[config.mk]
export PLATFORM = asap7
export DESIGN_NAME = uart_rx_8n1
export DESIGN_NICKNAME = d
export VERILOG_FILES = /design/src/rtl/uart_pkg.sv /design/src/rtl/baud_tick.sv /design/src/rtl/uart_rx_8n1.sv
export SDC_FILE = /design/constraint.sdc
export NUM_CORES = 1
export LEC_CHECK = 0
export BUFFER_PORTS_ARGS = -buffer_cell BUFx2_ASAP7_75t_R
export CAP_MARGIN = 5
export CORE_MARGIN = 1
export CORE_UTILIZATION = 55
export CORNER = BC
export CTS_CLUSTER_DIAMETER = 20
export DETAILED_ROUTE_END_ITERATION = 10
export PLACE_DENSITY_LB_ADDON = 0.08
export SYNTH_ARGS = -nofsm -noshare
export SYNTH_HDL_FRONTEND = slang
export SYNTH_SLANG_ARGS = --single-unit
[constraint.sdc]
# times in ps, capacitances in fF
create_clock -name hclk -period 275 [get_ports hclk]
set_input_delay 55 -clock hclk [delete_from_list [all_inputs] [get_ports hclk]]
set_output_delay 55 -clock hclk [all_outputs]
set_load 1 [all_outputs]
[src/rtl/uart_pkg.sv]
// Shared UART definitions: receiver FSM state encoding and 8N1 frame constants.
package uart_pkg;

  localparam int unsigned DATA_BITS = 8;
  localparam int unsigned STOP_BITS = 1;

  typedef enum logic [2:0] {
    StIdle,
    StStart,
    StData,
    StStop,
    StBreak
  } uart_state_e;

endpackage

[src/rtl/baud_tick.sv]
// Oversampling baud divider: one-cycle tick every FREQ_IN/(FREQ_OUT*OVERSAMPLE) hclk.
// clr restarts the count so the first tick lands a full period later.
module baud_tick #(
  parameter int unsigned FREQ_IN    = 12000000,
  parameter int unsigned FREQ_OUT   = 9600,
  parameter int unsigned OVERSAMPLE = 16
) (
  input  logic hclk,
  input  logic rst,
  input  logic clr,
  output logic tick
);

  localparam int unsigned Div  = FREQ_IN / (FREQ_OUT * OVERSAMPLE);
  localparam int unsigned CntW = (Div > 1) ? $clog2(Div) : 1;
  localparam logic [CntW-1:0] CntLast = CntW'(Div - 1);

  logic [CntW-1:0] cnt_q, cnt_d;

  // Next count: wrap at Div-1, restart on clr.
  always_comb begin
    cnt_d = cnt_q;
    if (clr || (cnt_q == CntLast)) begin
      cnt_d = '0;
    end else begin
      cnt_d = cnt_q + 1'b1;
    end
  end

  // Counter register.
  always_ff @(posedge hclk) begin
    if (rst) begin
      cnt_q <= '0;
    end else begin
      cnt_q <= cnt_d;
    end
  end

  assign tick = (cnt_q == CntLast);

endmodule

[src/rtl/uart_rx_8n1.sv]
// UART 8N1 receiver: 2-flop synchroniser, mid-bit sampling FSM, byte/strobe outputs.
module uart_rx_8n1
  import uart_pkg::*;
#(
  parameter int unsigned FREQ_IN    = 12000000,
  parameter int unsigned FREQ_OUT   = 9600,
  parameter int unsigned OVERSAMPLE = 16
) (
  input  logic       hclk,
  input  logic       rst,
  input  logic       rx,
  output logic [7:0] rx_data,
  output logic       rx_ready,
  output logic       rx_error,
  output logic       rx_busy
);

  localparam int unsigned SampleW = $clog2(OVERSAMPLE);
  localparam logic [SampleW-1:0] MidStart = SampleW'(OVERSAMPLE / 2 - 1);
  localparam logic [SampleW-1:0] MidBit   = SampleW'(OVERSAMPLE - 1);
  localparam logic [2:0] LastBit = 3'(DATA_BITS - 1);

  uart_state_e          state_q, state_d;
  logic                 rx_meta_q, rx_s_q;
  logic [SampleW-1:0]   sample_cnt_q, sample_cnt_d;
  logic [2:0]           bit_cnt_q, bit_cnt_d;
  logic [DATA_BITS-1:0] shreg_q, shreg_d;
  logic [7:0]           rx_data_q, rx_data_d;
  logic                 ready_q, ready_d;
  logic                 error_q, error_d;
  logic                 tick;
  logic                 tick_clr;

  baud_tick #(
    .FREQ_IN   (FREQ_IN),
    .FREQ_OUT  (FREQ_OUT),
    .OVERSAMPLE(OVERSAMPLE)
  ) u_baud_tick (
    .hclk(hclk),
    .rst (rst),
    .clr (tick_clr),
    .tick(tick)
  );

  // State, counters, synchroniser and output registers.
  always_ff @(posedge hclk) begin
    if (rst) begin
      state_q      <= StIdle;
      rx_meta_q    <= 1'b1;
      rx_s_q       <= 1'b1;
      sample_cnt_q <= '0;
      bit_cnt_q    <= '0;
      shreg_q      <= '0;
      rx_data_q    <= 8'h00;
      ready_q      <= 1'b0;
      error_q      <= 1'b0;
    end else begin
      state_q      <= state_d;
      rx_meta_q    <= rx;
      rx_s_q       <= rx_meta_q;
      sample_cnt_q <= sample_cnt_d;
      bit_cnt_q    <= bit_cnt_d;
      shreg_q      <= shreg_d;
      rx_data_q    <= rx_data_d;
      ready_q      <= ready_d;
      error_q      <= error_d;
    end
  end

  // Next-state and sample/bit counter sequencing.
  always_comb begin
    state_d      = state_q;
    sample_cnt_d = sample_cnt_q;
    bit_cnt_d    = bit_cnt_q;
    tick_clr     = 1'b0;
    unique case (state_q)
      StIdle: begin
        if (!rx_s_q) begin
          state_d      = StStart;
          sample_cnt_d = '0;
          tick_clr     = 1'b1;
        end
      end
      StStart: begin
        if (tick) begin
          if (sample_cnt_q == MidStart) begin
            sample_cnt_d = '0;
            bit_cnt_d    = '0;
            // High at mid start bit is a glitch, not a frame.
            state_d      = rx_s_q ? StIdle : StData;
          end else begin
            sample_cnt_d = sample_cnt_q + 1'b1;
          end
        end
      end
      StData: begin
        if (tick) begin
          if (sample_cnt_q == MidBit) begin
            sample_cnt_d = '0;
            bit_cnt_d    = bit_cnt_q + 1'b1;
            if (bit_cnt_q == LastBit) begin
              state_d = StStop;
            end
          end else begin
            sample_cnt_d = sample_cnt_q + 1'b1;
          end
        end
      end
      StStop: begin
        if (tick) begin
          if (sample_cnt_q == MidBit) begin
            sample_cnt_d = '0;
            state_d      = rx_s_q ? StIdle : StBreak;
          end else begin
            sample_cnt_d = sample_cnt_q + 1'b1;
          end
        end
      end
      StBreak: begin
        // Hold off until the line returns high so a stuck-low line cannot retrigger.
        if (rx_s_q) begin
          state_d = StIdle;
        end
      end
      default: state_d = StIdle;
    endcase
  end

  // Shift register, output byte and strobes.
  always_comb begin
    shreg_d   = shreg_q;
    rx_data_d = rx_data_q;
    ready_d   = 1'b0;
    error_d   = 1'b0;
    if ((state_q == StData) && tick && (sample_cnt_q == MidBit)) begin
      shreg_d = {rx_s_q, shreg_q[DATA_BITS-1:1]};
    end
    if ((state_q == StStop) && tick && (sample_cnt_q == MidBit)) begin
      if (rx_s_q) begin
        rx_data_d = shreg_q;
        ready_d   = 1'b1;
      end else begin
        error_d = 1'b1;
      end
    end
  end

  assign rx_data  = rx_data_q;
  assign rx_ready = ready_q;
  assign rx_error = error_q;
  assign rx_busy  = (state_q != StIdle);

endmodule
[asap7_excerpts/config.mk]
# From asap7/config.mk (excerpt)
# The design's config.mk overrides what is set with ?=.
export DONT_USE_CELLS          = *x1p*_ASAP7* *xp*_ASAP7*
export DONT_USE_CELLS          += SDF* ICG*
export IO_PLACER_H             ?= M4
export IO_PLACER_V             ?= M5
export MIN_ROUTING_LAYER       ?= M2
export MIN_CLK_ROUTING_LAYER   ?= M4
export MAX_ROUTING_LAYER       ?= M7
[asap7_excerpts/tech.lef]
# From asap7/lef/asap7_tech_1x_201209.lef (excerpt)
LAYER M1
  TYPE ROUTING ;
  DIRECTION VERTICAL ;
  PITCH 0.036 ;
  WIDTH 0.018 ;
END M1
LAYER M2
  TYPE ROUTING ;
  DIRECTION HORIZONTAL ;
  WIDTH 0.018 ;
  PITCH 0.045 0.036 ;
END M2
LAYER M3
  TYPE ROUTING ;
  DIRECTION VERTICAL ;
  PITCH 0.036 ;
  WIDTH 0.018 ;
END M3
LAYER M4
  TYPE ROUTING ;
  DIRECTION HORIZONTAL ;
  PITCH 0.048 ;
  WIDTH 0.024 ;
END M4
LAYER M5
  TYPE ROUTING ;
  DIRECTION VERTICAL ;
  PITCH 0.048 ;
  WIDTH 0.024 ;
END M5
LAYER M6
  TYPE ROUTING ;
  DIRECTION HORIZONTAL ;
  PITCH 0.064 ;
  WIDTH 0.032 ;
END M6
LAYER M7
  TYPE ROUTING ;
  DIRECTION VERTICAL ;
  PITCH 0.064 ;
  WIDTH 0.032 ;
  TYPE ROUTING ;
  DIRECTION VERTICAL ;
END M7
# From asap7/lef/asap7sc7p5t_28_R_1x_220121a.lef (excerpt)
SITE asap7sc7p5t
  CLASS CORE ;
  SIZE 0.054 BY 0.270 ;
END asap7sc7p5t
[asap7_excerpts/setRC.tcl]
# From asap7/setRC.tcl (excerpt)
# Resistance in kohm and capacitance in fF, per um of wire. Final timing uses extracted values instead.
set_layer_rc -layer M2 -resistance 4.62311E-02 -capacitance 1.84542E-01
set_layer_rc -layer M3 -resistance 3.63251E-02 -capacitance 1.53955E-01
set_layer_rc -layer M4 -resistance 2.03083E-02 -capacitance 1.89434E-01
set_layer_rc -layer M5 -resistance 1.93005E-02 -capacitance 1.71593E-01
set_layer_rc -layer M6 -resistance 1.18619E-02 -capacitance 1.76146E-01
set_layer_rc -layer M7 -resistance 1.25311E-02 -capacitance 1.47030E-01
set_wire_rc -signal -resistance 3.23151E-02 -capacitance 1.73323E-01
set_wire_rc -clock -resistance 5.13971E-02 -capacitance 1.44549E-01
[asap7_excerpts/cells.lib]
/* Parts of the Liberty data used for synthesis and timing (excerpt, values as in the source).
   Cells: for some kinds of gate, the type with the most total area after synthesis of the first
   run. Some cells of the worst setup path after layout of the first run are included. Some of that
   path's arcs have their delay table, with only the index points near the path's slews and loads.
   All files have the units and conditions of the first. Everything else is left out. */
/* asap7/lib/NLDM/asap7sc7p5t_INVBUF_RVT_FF_nldm_220122.lib.gz */
library (asap7sc7p5t_INVBUF_RVT_FF_nldm_211120) {
  delay_model : table_lookup;
  capacitive_load_unit (1,ff);
  leakage_power_unit : "1pW";
  time_unit : "1ps";
  voltage_unit : "1V";
  nom_temperature : 0;
  nom_voltage : 0.77;
  operating_conditions (PVT_0P77V_0C) {
    process : 1;
    temperature : 0;
    voltage : 0.77;
  }
  cell (INVx1_ASAP7_75t_R) {
    area : 0.04374;
    leakage_power () {
      value : 32.6162;
    }
    pin (Y) {
      direction : output;
      function : "!A";
    }
    pin (A) {
      direction : input;
      capacitance : 0.683716;
    }
  }
}
/* asap7/lib/NLDM/asap7sc7p5t_OA_RVT_FF_nldm_211120.lib.gz */
library (asap7sc7p5t_OA_RVT_FF_nldm_211120) {
  lu_table_template (delay_template_7x7_x1) {
    variable_1 : input_net_transition;
    variable_2 : total_output_net_capacitance;
  }
  cell (OA211x2_ASAP7_75t_R) {
    area : 0.11664;
    leakage_power () {
      value : 109.87;
    }
    pin (Y) {
      direction : output;
      function : "(A1 * B * C) + (A2 * B * C)";
      timing () {
        related_pin : "A1";
        timing_sense : positive_unate;
        timing_type : combinational;
        cell_fall (delay_template_7x7_x1) {
          index_1 ("10, 20, 40, 80");
          index_2 ("1.44, 2.88, 5.76");
          values ( \
            "23.382, 26.1797, 30.7215", \
            "25.5373, 28.3181, 32.8476", \
            "29.6306, 32.4652, 37.0322", \
            "35.9326, 38.8888, 43.6299" \
          );
        }
      }
    }
    pin (A1) {
      direction : input;
      capacitance : 0.541166;
    }
    pin (A2) {
      direction : input;
      capacitance : 0.570419;
    }
    pin (B) {
      direction : input;
      capacitance : 0.437017;
    }
    pin (C) {
      direction : input;
      capacitance : 0.447261;
    }
  }
}
/* asap7/lib/NLDM/asap7sc7p5t_SIMPLE_RVT_FF_nldm_211120.lib.gz */
library (asap7sc7p5t_SIMPLE_RVT_FF_nldm_250407) {
  lu_table_template (delay_template_7x7) {
    variable_1 : input_net_transition;
    variable_2 : total_output_net_capacitance;
  }
  cell (AND2x2_ASAP7_75t_R) {
    area : 0.08748;
    pin (Y) {
      direction : output;
      function : "(A * B)";
      timing () {
        related_pin : "B";
        timing_sense : positive_unate;
        timing_type : combinational;
        cell_rise (delay_template_7x7) {
          index_1 ("5, 10");
          index_2 ("1.44, 2.88");
          values ( \
            "14.5526, 17.064", \
            "16.0074, 18.5079" \
          );
        }
      }
    }
    pin (A) {
      direction : input;
      capacitance : 0.565527;
    }
    pin (B) {
      direction : input;
      capacitance : 0.577011;
    }
  }
  cell (NAND2x1_ASAP7_75t_R) {
    area : 0.08748;
    cell_leakage_power : 73.0228;
    leakage_power () {
      value : 73.0228;
    }
    pin (Y) {
      direction : output;
      function : "(!A) + (!B)";
    }
    pin (A) {
      direction : input;
      capacitance : 1.07898;
    }
    pin (B) {
      direction : input;
      capacitance : 1.08055;
    }
  }
  cell (OR3x1_ASAP7_75t_R) {
    area : 0.08748;
    cell_leakage_power : 72.8067;
    leakage_power () {
      value : 72.8067;
    }
    pin (Y) {
      direction : output;
      function : "(A) + (B) + (C)";
      timing () {
        related_pin : "B";
        timing_sense : positive_unate;
        timing_type : combinational;
        cell_fall (delay_template_7x7) {
          index_1 ("5, 10, 20");
          index_2 ("0.72, 1.44, 2.88, 5.76");
          values ( \
            "19.2169, 21.7814, 26.0397, 33.4254", \
            "20.2748, 22.8326, 27.0857, 34.4821", \
            "22.4748, 25.0305, 29.2927, 36.6892" \
          );
        }
      }
      timing () {
        related_pin : "C";
        timing_sense : positive_unate;
        timing_type : combinational;
        cell_fall (delay_template_7x7) {
          index_1 ("5, 10, 20, 40");
          index_2 ("1.44, 2.88, 5.76");
          values ( \
            "22.3152, 26.5745, 33.9556", \
            "23.1986, 27.4568, 34.8433", \
            "24.8895, 29.1497, 36.5426", \
            "27.5249, 31.9081, 39.4055" \
          );
        }
      }
    }
    pin (A) {
      direction : input;
      capacitance : 0.653695;
    }
    pin (B) {
      direction : input;
      capacitance : 0.613187;
    }
    pin (C) {
      direction : input;
      capacitance : 0.646268;
    }
  }
  cell (XOR2x2_ASAP7_75t_R) {
    area : 0.16038;
    pin (Y) {
      direction : output;
      function : "(A * !B) + (!A * B)";
      timing () {
        related_pin : "B";
        timing_sense : non_unate;
        timing_type : combinational;
        cell_rise (delay_template_7x7) {
          index_1 ("10, 20, 40");
          index_2 ("1.44, 2.88, 5.76");
          values ( \
            "25.3921, 28.0178, 32.4869", \
            "28.3523, 30.9757, 35.4471", \
            "32.7811, 35.3928, 39.8584" \
          );
        }
      }
    }
    pin (A) {
      direction : input;
      capacitance : 0.995826;
    }
    pin (B) {
      direction : input;
      capacitance : 1.08174;
    }
  }
}
/* asap7/lib/NLDM/asap7sc7p5t_SEQ_RVT_FF_nldm_220123.lib */
library (asap7sc7p5t_SEQ_RVT_FF_nldm_220123) {
  lu_table_template (delay_template_7x7) {
    variable_1 : input_net_transition;
    variable_2 : total_output_net_capacitance;
  }
  cell (DFFHQNx1_ASAP7_75t_R) {
    area : 0.2916;
    leakage_power () {
      value : 150.698;
    }
    pin (QN) {
      direction : output;
      function : "IQN";
      timing () {
        related_pin : "CLK";
        timing_sense : non_unate;
        timing_type : rising_edge;
        cell_fall (delay_template_7x7) {
          index_1 ("10, 20, 40");
          index_2 ("1.44, 2.88, 5.76");
          values ( \
            "37.3171, 43.095, 51.954", \
            "40.0331, 45.8049, 54.6668", \
            "43.9543, 49.7248, 58.5865" \
          );
        }
      }
    }
    pin (CLK) {
      direction : input;
      capacitance : 0.52201;
    }
    pin (D) {
      direction : input;
      capacitance : 0.62135;
    }
    ff (IQN,IQNN) {
      clocked_on : "CLK";
      next_state : "!D";
    }
  }
}
# == Word-level counts from Yosys, hierarchy flattened ==
# Cells that the tools add are included.
# W data, S select, Z words.
# word_totals
register_bits,37
input_bits,3
output_inout_bits,11
elab_cells,74
# classes
addsub,3
eq_ne,18
muxes,26
n_bitwise,1
n_reduce_logical,16
# ops
op,count
$mux W3,14
$mux W4,5
$ne A2 B2 Y1 const B,9
$pmux W3 S5,1
$pmux W4 S3,1
$reduce_and A9 Y1,1
$add A7 B1 Y7 const B,1
$eq A7 B7 Y1 const B,1
$eq A3 B2 Y1 const B,2
$eq A3 B3 Y1 const B,2
$pmux W3 S2,1
$reduce_bool A3 Y1,2
$reduce_or A2 Y1,3
$reduce_and A5 Y1,1
$add A4 B1 Y4 const B,1
$eq A4 B3 Y1 const B,1
$eq A4 B4 Y1 const B,1
$logic_and A1 B1 Y1,4
$reduce_and A4 Y1,1
$add A3 B1 Y3 const B,1
$eq A3 B1 Y1 const B,1
$logic_not A3 Y1,1
$mux W1,3
$mux W2,1
5 further kinds,5

# == Depth between registers and ports, before layout ==
# Gate-level depths: netlist of the first run.
# logic_depth
ltp_word,5
ltp_mapped,7
depth_no_buf,6

# == By module ==
# A second synthesis of the first run with hierarchy kept.
# hier_totals
hier_cells,200
area_unflattened_um2,25.821
# modules_own_cells
mod,n_inst,cells_per_inst,area_per_inst_um2,seq_area_each_um2
uart_rx_8n1,1,167,20.922,8.748
baud_tick,1,33,4.899,2.041

# == Worst setup path after synthesis of the first run ==
# Ideal clock, no wire load.
# synth_timing
path_kind,reg-to-reg
start,register u_baud_tick.cnt_q[0]
end,register sample_cnt_q[2]
setup_time_ps,15.0
t_arrival_ps,189.6
required_time_ps,260.0
path_slack_ps,70.4
path_stages_with_launch,7
path_buffers,0
period_less_slack_ps,204.6
path_cell_list,DFFHQNx1 > OR4x1 > OA211x2 > OR3x1 > OR3x1 > XOR2x2 > AND2x2
# synth_between
elab_chain_cells,3
elab_cells_between_ends,4
classes_between,eq/ne (3); reduce/logical (1)
# synth_rtl
item,line,text
"start, declared",baud_tick.sv:18,"logic [CntW-1:0] cnt_q, cnt_d;"
"start signal, assigned",baud_tick.sv:35,cnt_q <= cnt_d;
$eq A7 B7 Y1 (*),baud_tick.sv:39,assign tick = (cnt_q == CntLast);
$ne A2 B1 Y1 (no source line) / $ne A2 B2 Y1 (equally long branches),-,
$reduce_and A4 Y1 (no source line) (*),-,
"end signal, assigned",uart_rx_8n1.sv:61,sample_cnt_q <= sample_cnt_d;
"end, declared",uart_rx_8n1.sv:25,"logic [SampleW-1:0] sample_cnt_q, sample_cnt_d;"
# Mark *: on every way between the ends. The rest lies on a longest branch, timed or not.
# A chain may end at the register's enable or synchronous reset.

# == Worst setup path after layout of the first run ==
# Ends and elaborated chain as after synthesis.

# == The excerpt's cells in the synthesized netlist of the first run ==
# synth_cell_usage
cell_type,count,area_um2
DFFHQNx1,37,10.789
NAND2x1,29,2.537
OA211x2,20,2.333
OR3x1,13,1.137
INVx1,24,1.050
AND2x2,8,0.700
XOR2x2,3,0.481
other types (22),55,5.788
total,189,24.815

# == Worst setup path after layout of the first run, arc by arc ==
# With extracted wires. A load is pins plus wire; the timer also models wire resistance, so a delay can differ from the table's value at that load.
# layout_path_start
path_kind,reg-to-reg
launch_clk_at_ps,37.8
# layout_arcs
cell_type,pins,edges,input_wire_delay_ps,in_slew_ps,fanout,load_fF,arc_delay_ps
DFFHQNx1,CLK->QN,rise->fall,0.0,23.8,5,4.55,51.5
OR4x1,A->Y,fall->fall,0.4,34.4,4,2.64,35.8
OA211x2,A1->Y,fall->fall,0.2,20.4,2,1.64,26.0
OR3x1,B->Y,fall->fall,0.1,12.1,3,2.17,25.4
OR3x1,C->Y,fall->fall,0.2,16.4,2,1.87,25.5
XOR2x2,B->Y,fall->rise,0.1,15.0,1,0.76,25.6
AND2x2,B->Y,rise->rise,0.1,7.0,1,0.68,13.8
# layout_capture
t_arrival_ps,242.4
required_time_ps,306.2
path_slack_ps,63.7

==> results of run 1 <==
## cell families (layout without fill, tap and decap cells)
logic type,Yosys count,count (layout),synth area share (%)
AO/OA/AOI/OAI,34,34,15.80
XOR/XNOR,3,3,1.939
flip-flops,37,37,43.48
buffers and inverters,32,45,7.344
AND/OR/NAND/NOR,83,83,31.43
## cell usage in the layout, fill, tap and decap left out, drive strengths merged, types with 3 or more instances in the layout
master   n
AND2     8
AND3    10
DFFHQN  37
NAND2   29
INV     25
OR4      4
BUF     20
NOR2     3
OR2      9
AO21     4
OR3     15
XOR2     3
OAI21    4
OA211   20
## state kept, by name (all words and copies together) (netlist names)
signal,flops
shreg_q,8
bit_cnt_q,3
rx_meta_q,1
rx_error,1
rx_data,8
sample_cnt_q,4
state_q,3
u_baud_tick.cnt_q,7
rx_s_q,1
rx_ready,1
## metrics by stage
step           utilization (%)  area [sq um]  power, mW  setup slack [ps]  cells
3_5_place_dp             61.52         26.48     0.3549             63.34    243
3_3_place_gp             61.52         26.48     0.3527             66.04    243
6_report                 63.08         27.15     0.4663             63.71    250
2_1_floorplan                -         24.82     0.3473             70.37    189
4_1_cts                  63.08         27.15     0.4664             64.43    250
5_1_grt                  63.08         27.15     0.4777             58.48    250
## worst max-delay path by stage
stage / endpoint / slack (ps) / cells after the start
final: sample_cnt_q[2]$_SDFFE_PP0P_ / 64 / 6
after global routing: sample_cnt_q[2]$_SDFFE_PP0P_ / 58 / 6
after CTS: sample_cnt_q[2]$_SDFFE_PP0P_ / 64 / 6
after detailed placement: sample_cnt_q[2]$_SDFFE_PP0P_ / 63 / 6
after global placement: sample_cnt_q[2]$_SDFFE_PP0P_ / 66 / 6
after floorplan: sample_cnt_q[2]$_SDFFE_PP0P_ / 70 / 6
## worst max-delay path, delay by kind of cell (launching register included)
kind / cells / cell delay [ps]
flops: 1 / 51
compound gates: 1 / 26
simple gates: 4 / 100
xor+xnor: 1 / 26
## final cells by class
type / instances / area (sq um) / area share [%]
Clock buffer: 6 / 0.5978 / 2.202
Clock inverter: 1 / 0.07290 / 0.2685
Inverter: 24 / 1.050 / 3.867
Multi-Input combinational cell: 120 / 12.20 / 44.95
Sequential cell: 37 / 10.79 / 39.74
Tap cell: 48 / 1.400 / 5.156
Timing Repair Buffer: 14 / 1.035 / 3.813
## power groups by stage
stage / clock network [mW] / logic (mW) / registers [mW]
2_1_floorplan: 0 / 0.115 / 0.233
3_3_place_gp: 0 / 0.110 / 0.243
3_5_place_dp: 0 / 0.112 / 0.243
4_1_cts: 0.119 / 0.113 / 0.235
5_1_grt: 0.125 / 0.118 / 0.236
6_report: 0.118 / 0.113 / 0.235
## per-layer routing
metal	global-route usage (%)	part of all wire, %	vias to the layer above
M7	0	0	-
M6	0	0	0
M5	2.637	3.0	0
M4	2.145	5.8	13
M3	11.15	46	47
M2	14.53	44	841
M1	-	-	657
==> out/qor.csv, run 1 <==
metric,value,unit
# Max-Cap Violations,0,
post-synthesis cell count,189,
hold endpoint,rx_meta_q$_SDFF_PP1_,
HPWL after DPL,263.5,um
Clk pwr share,25.3,%
Syn Nets,192,
Hold Crit Start,rx,
Clock Tree Buf Depth,2,
htree depth,2,
CTS tree,built,
vias per cell,6.232,
"Critical Path, Cell by Cell",OR4x1 > OA211x2 > OR3x1 > OR3x1 > XOR2x2 > AND2x2,
most frequent cells after synthesis,"DFFHQNx1, NAND2x1, INVx1",
antenna-violating nets left,0,
Placeable Area,43.04,sq um
area share of the largest cell type after synthesis,43.48,%
Final Setup Violations,0,
drt pass-1 iters,2,
"count leader, synth",DFFHQNx1,
I/O Buffers,13,
via count,1558,
max-slew violation count,0,
vias in the first global route,1402,
Post-Syn Area,24.82,sq um
1st-iter DRT viols,13,
cell taking the most area after synthesis,DFFHQNx1,
Post-CTS Hold Fix Bufs,0,
post-route clock period utilization,76.83,%
largest net degree at the start of global routing,23,
Yosys warnings,1,
top_reg_cell synth,DFFHQNx1,
row count,24,
global route overflow,0,
clock buffer count from CTS,5,
Fin. Hold Viols,0,
PD cells,17180,nW/um^2
Area contributors post-synth,"DFFHQNx1, NAND2x1, OA211x2",
root buffer cell,BUFx2,
Setup TNS,0,ps
postcts setup bufs,0,
"Seq/Total Area, Yosys",43.48,%
Clock Latency Late Sink,38,ps
M3 wire len,168,um
DIE AREA,75.99,sq um
clk sinks,37,
Starting Density,57.66,%
Sequential Power Share,50.4,%
M4 Wirelength,21,um
synth unique cells,29,
Worst VDD drop,0.003169,V
CP Launch Type,register,
asr flop ratio synth,0,%
Seq cells post-synth,37,
combinational fraction of design power,24.3,%
DRC,0,
Slew HR,82.08,%
switching portion of total power,30.47,%
NumNets Final,205,
Required @ worst endpoint,306,ps
post_cts resized,0,
final wirelength,362,um
Switch Pwr,0.1421,mW
GP Congestion,0.4858,
Filler cells,227,
"Avg Cell Area, Syn",0.1313,sq um
status,"finished, final reports clean",
Reg2Reg Setup Slack,64,ps
I/O pin count,14,
P_int,0.3242,mW
worst hold slack,27.47,ps
Worst R2R Start,u_baud_tick.cnt_q[0]$_SDFF_PP0_,
Reg2Reg Depth,6,
worst-case clock skew,2.898,ps
RSZ-0062 raised after global routing,false,
cell mode on critical path,OR3x1,
CP Capture Type,register,
WHS Path Cells,2,
post-route minimum period,211.3,ps
clock slew at reported path FFs,25,ps
All-Layer GR Usage,6.214,%
routed length per instance,1.448,um
share of layout cells above drive strength 1,34.65,%
kind of critical path,register to register,
layout overhead on the synthesized area,9.402,%
ANT cells,0,
worst-path fanout max,5,
leakage power,17.49,nW
M2 wire length,160,um
CP max-delay cell,DFFHQNx1,
Critical Path AT,242,ps
Die X-Extent,8.717,um
Hold Crit Class,input port to register,
largest stage delay on the critical path,52,ps
Max Clk Rate,4733,MHz
Die Y,8.717,um
worst-margin pin slew,57.34,ps
global-route wire length before repair,619,um
CP startpoint,u_baud_tick.cnt_q[0]$_SDFF_PP0_,
reg-to-reg critical path endpoint,sample_cnt_q[2]$_SDFFE_PP0P_,
Power figures use the tool's default switching activity.
==> run 2, diff against run 1 <==
==> constraint.sdc (replaced) <==
# times in ps, capacitances in fF
create_clock -name hclk -period 210 [get_ports hclk]
set_input_delay 42 -clock hclk [delete_from_list [all_inputs] [get_ports hclk]]
set_output_delay 42 -clock hclk [all_outputs]
set_load 1 [all_outputs]
==> run 2 against run 1 <==
  * Count of clock-buffer cells in the layout is 2 higher
  * Sequential cell count stayed put
  * Register-to-register slack worse by 53 ps
  * Combinational power is 39% higher
  * Die area stayed put
  * Core utilization is 2.9 points higher
==> out/qor.csv, run 2 (synthesis gave the netlist of run 1 again) <==
metric,value,unit
DRC,0,
PD cells,25280,nW/um^2
Final Setup Violations,0,
Starting Density,57.66,%
I/O pin count,14,
Buffers & Inverters on Critical Path,1,
1st-iter DRT viols,17,
CP startpoint,state_q[2]$_SDFFE_PP0P_,
NumNets Final,212,
routed length per instance,1.384,um
worst-case clock skew,4.058,ps
Layout Cells excl Fill,258,
Clock Latency Late Sink,39,ps
"commonest non-fill, non-tap cell in the layout",DFFHQNx1,
Hold Crit Class,input port to register,
Die X-Extent,8.717,um
post_cts resized,0,
final instance area,28.40,sq um
RSZ-0062 raised after global routing,false,
ANT cells,0,
dpl cell area,27.09,sq um
largest net degree at the start of global routing,23,
All-Layer GR Usage,6.236,%
Die Y,8.717,um
Max Clk Rate,5020,MHz
Required @ worst endpoint,241,ps
global route overflow,0,
Placeable Area,43.04,sq um
root buffer cell,BUFx2,
GP Congestion,0.5102,
Pwr Total,0.7180,mW
"commonest non-fill, non-tap cells in the layout","DFFHQNx1, NAND2x1, INVx1",
leakage power,19.06,nW
postcts setup bufs,0,
CP Launch Type,register,
Setup TNS,0,ps
Worst VDD drop,0.006758,V
CTS tree,built,
worst-margin pin slew,53.91,ps
final wirelength,357,um
"CP delay by family, top",compound AO/OA/AOI/OAI gates,
clk sinks,37,
Post-CTS Hold Fix Bufs,0,
vias per cell,6.070,
post-route core utilization,65.99,%
drt pass-1 iters,4,
CP max-delay cell,DFFHQNx1,
CP Capture Type,register,
Hold Crit Start,rx,
worst-path fanout max,9,
post-route clock period utilization,94.86,%
kind of critical path,register to register,
HPWL after DPL,276,um
max-slew violation count,0,
Clock Tree Buf Depth,2,
layout overhead on the synthesized area,14.45,%
status,"finished, final reports clean",
Worst R2R Start,state_q[2]$_SDFFE_PP0P_,
Fin. Hold Viols,0,
"Critical Path, Cell by Cell",INVx1 > AO33x2 > OR4x1 > AO21x2 > NAND2x1 > OA211x2,
Critical Path AT,230,ps
largest stage delay on the critical path,61,ps
via count,1566,
DIE AREA,75.99,sq um
Slew HR,83.15,%
row count,24,
I/O Buffers,13,
htree depth,2,
# Max-Cap Violations,0,
global-route wire length before repair,610,um
clock slew at reported path FFs,27,ps
share of layout cells above drive strength 1,37.14,%
vias in the first global route,1436,
antenna-violating nets left,0,
DP Cell Count,250,
post-route minimum period,199.2,ps
clock buffer count from CTS,5,
run 2: power breakdown:
part	switching [mW]	total, mW	internal [mW]
clock	0.0927	0.257	0.164
sequential	0.0194	0.304	0.284
combinational	0.0791	0.157	0.0781
run 2: metal layers:
metal,vias up,wire length [um],global-route usage (%)
M2,824,159,14.85
M5,0,9,2.132
M6,0,0,0
M1,672,-,-
M4,16,29,2.306
M7,-,0,0
M3,54,159,11.24
run 2: path summary, 6_finish.rpt:
path / depth (start not counted) / slack [ps] / to
min: 2 / 14 / rx_meta_q$_SDFF_PP1_
min reg2reg: 1 / 31 / rx_s_q$_SDFF_PP1_
max reg2reg: 6 / 11 / state_q[1]$_SDFFE_PP0P_
max: 6 / 11 / state_q[1]$_SDFFE_PP0P_
run 2: metrics by stage:
stage	hold slack, ps	setup slack, ps
3_3_place_gp	30.54	10.95
5_1_grt	11.25	6.175
4_1_cts	13.05	11.84
2_1_floorplan	30.38	5.370
3_5_place_dp	30.80	8.953
6_report	13.72	10.80
run 2: final cells by class:
cell class	instances	area [sq um]
multi-input combinational	120	12.20
fill	239	14.64
sequential	37	10.79
tap	48	1.400
clock buffer	8	1.312
inverter	24	1.050
timing repair buffer	21	1.648
==> run 3, diff against run 2 <==
--- a/config.mk
+++ b/config.mk
@@ -7,8 +7,8 @@
 export LEC_CHECK = 0
 export BUFFER_PORTS_ARGS = -buffer_cell BUFx2_ASAP7_75t_R
 export CAP_MARGIN = 5
-export CORE_MARGIN = 1
-export CORE_UTILIZATION = 55
+export CORE_MARGIN = 1.5
+export CORE_UTILIZATION = 34
 export CORNER = BC
 export CTS_CLUSTER_DIAMETER = 20
 export DETAILED_ROUTE_END_ITERATION = 10
==> run 3 against run 2 <==
  * Register-to-register slack got worse by 3 ps
  * Combinational power grew 5%
  * Sequential cell count stayed put
  * Non-clock buffer count increased by 2
  * Critical path depth unchanged
  * Fmax is 1.4% lower
  * Critical path type unchanged
==> out/qor.csv, run 3 (synthesis gave the netlist of run 1 again) <==
metric,value,unit
global route overflow,0,
layout overhead on the synthesized area,16.63,%
1st-iter DRT viols,25,
dpl cell area,27.67,sq um
DIE AREA,133.2,sq um
HPWL after DPL,311.4,um
kind of critical path,register to register,
Critical Path AT,236,ps
Setup TNS,0,ps
global-route wire length before repair,702,um
worst-case clock skew,2.988,ps
Required @ worst endpoint,244,ps
# Max-Cap Violations,0,
worst-margin pin slew,54.82,ps
GRT M3 Usage,7.309,%
Final Setup Violations,0,
M4 Use GR,1.575,%
status,"finished, final reports clean",
post_cts resized,0,
routed length per instance,1.573,um
DP Worst Slack,6.736,ps
RSZ-0062 raised after global routing,false,
Clock Tree Buf Depth,2,
clk sinks,37,
PD cells,25020,nW/um^2
ANT cells,0,
I/O Buffers,13,
vias per cell,6.000,
root buffer cell,BUFx2,
Hold Crit Class,input port to register,
Reg2Reg Setup Slack,8,ps
DP Cell Count,266,
clock buffer count from CTS,5,
leakage power,19.22,nW
vias in the first global route,1486,
CP Launch Type,register,
GP Congestion,0.5550,
"Critical Path, Cell by Cell",AND2x2 > AO33x2 > OR4x1 > AO21x2 > NAND2x1 > OA211x2,
hold endpoint,rx_meta_q$_SDFF_PP1_,
final instance area,28.94,sq um
Slew HR,82.87,%
"CP delay by family, top",compound AO/OA/AOI/OAI gates,
max-slew violation count,0,
"commonest non-fill, non-tap cells in the layout","DFFHQNx1, NAND2x1, INVx1",
row count,31,
htree depth,2,
postcts setup bufs,0,
clock slew at reported path FFs,28,ps
Starting Density,34.97,%
Clock Latency Late Sink,39,ps
CP Capture Type,register,
worst setup margin,7.935,ps
antenna-violating nets left,0,
All-Layer GR Usage,4.017,%
reg-to-reg critical path endpoint,state_q[1]$_SDFFE_PP0P_,
Layout Cells excl Fill,274,
CTS tree,built,
Post-CTS Hold Fix Bufs,0,
Die Y,11.54,um
largest net degree at the start of global routing,23,
Buffers & Inverters on Critical Path,0,
Worst R2R Start,state_q[1]$_SDFFE_PP0P_,
grt peak-use layer,M2,
via count,1644,
post-route clock period utilization,96.22,%
final wirelength,431,um
DRC,0,
Reg2Reg Depth,6,
Placeable Area,70.96,sq um
post-route minimum period,202.1,ps
Max Clk Rate,4949,MHz
share of layout cells above drive strength 1,37.74,%
I/O pin count,14,
"commonest non-fill, non-tap cell in the layout",DFFHQNx1,
CP max-delay cell,DFFHQNx1,
post-route core utilization,40.78,%
Worst VDD drop,0.004938,V
NumNets Final,214,
largest stage delay on the critical path,57,ps
drt pass-1 iters,2,
Die X-Extent,11.54,um
worst-path fanout max,7,
Critical Path Stages,6,
WHS Path Cells,2,
M2 usage,9.552,%
Fin. Hold Viols,0,
Hold Crit Start,rx,
[run 3: worst max path at each step]
| stage | slack (ps) | from | to |
|---|---|---|---|
| finish | 8 | state_q[1]$_SDFFE_PP0P_ | state_q[1]$_SDFFE_PP0P_ |
| global route | 3 | u_baud_tick.cnt_q[6]$_SDFF_PP0_ | sample_cnt_q[2]$_SDFFE_PP0P_ |
| CTS | 9 | u_baud_tick.cnt_q[6]$_SDFF_PP0_ | sample_cnt_q[2]$_SDFFE_PP0P_ |
| detailed placement | 7 | u_baud_tick.cnt_q[6]$_SDFF_PP0_ | sample_cnt_q[2]$_SDFFE_PP0P_ |
| global placement | 9 | state_q[1]$_SDFFE_PP0P_ | state_q[1]$_SDFFE_PP0P_ |
| floorplan | 5 | u_baud_tick.cnt_q[0]$_SDFF_PP0_ | sample_cnt_q[2]$_SDFFE_PP0P_ |
[run 3: cell type report]
class | count | area, sq um
repair buffers | 23 | 1.823
multi-input cells | 120 | 12.20
well taps | 62 | 1.808
clock buffers | 8 | 1.268
fillers | 357 | 42.02
flip-flops and latches | 37 | 10.79
inverters | 24 | 1.050
[run 3: power by group]
part	switching [mW]	internal, mW	leakage, nW
sequential	0.0183	0.284	6.02
combinational	0.0836	0.0816	12.1
clock	0.0963	0.160	1.13
total	0.198	0.526	19.2
[run 3: metrics by stage]
stage               hold WS [ps]  total power [mW]
global route               11.44            0.7434
detailed placement         31.21            0.4776
finish                     14.04            0.7240
floorplan                  30.38            0.4548
CTS                        13.01            0.7267
global placement           32.56            0.4759
[run 3: layer usage]
metal,wire (um),share of wire (%),vias up
M1,-,-,676
M2,200,46,896
M3,201,47,56
M4,20,4.6,16
M5,8,1.9,0
M6,0,0,0
M7,0,0,-
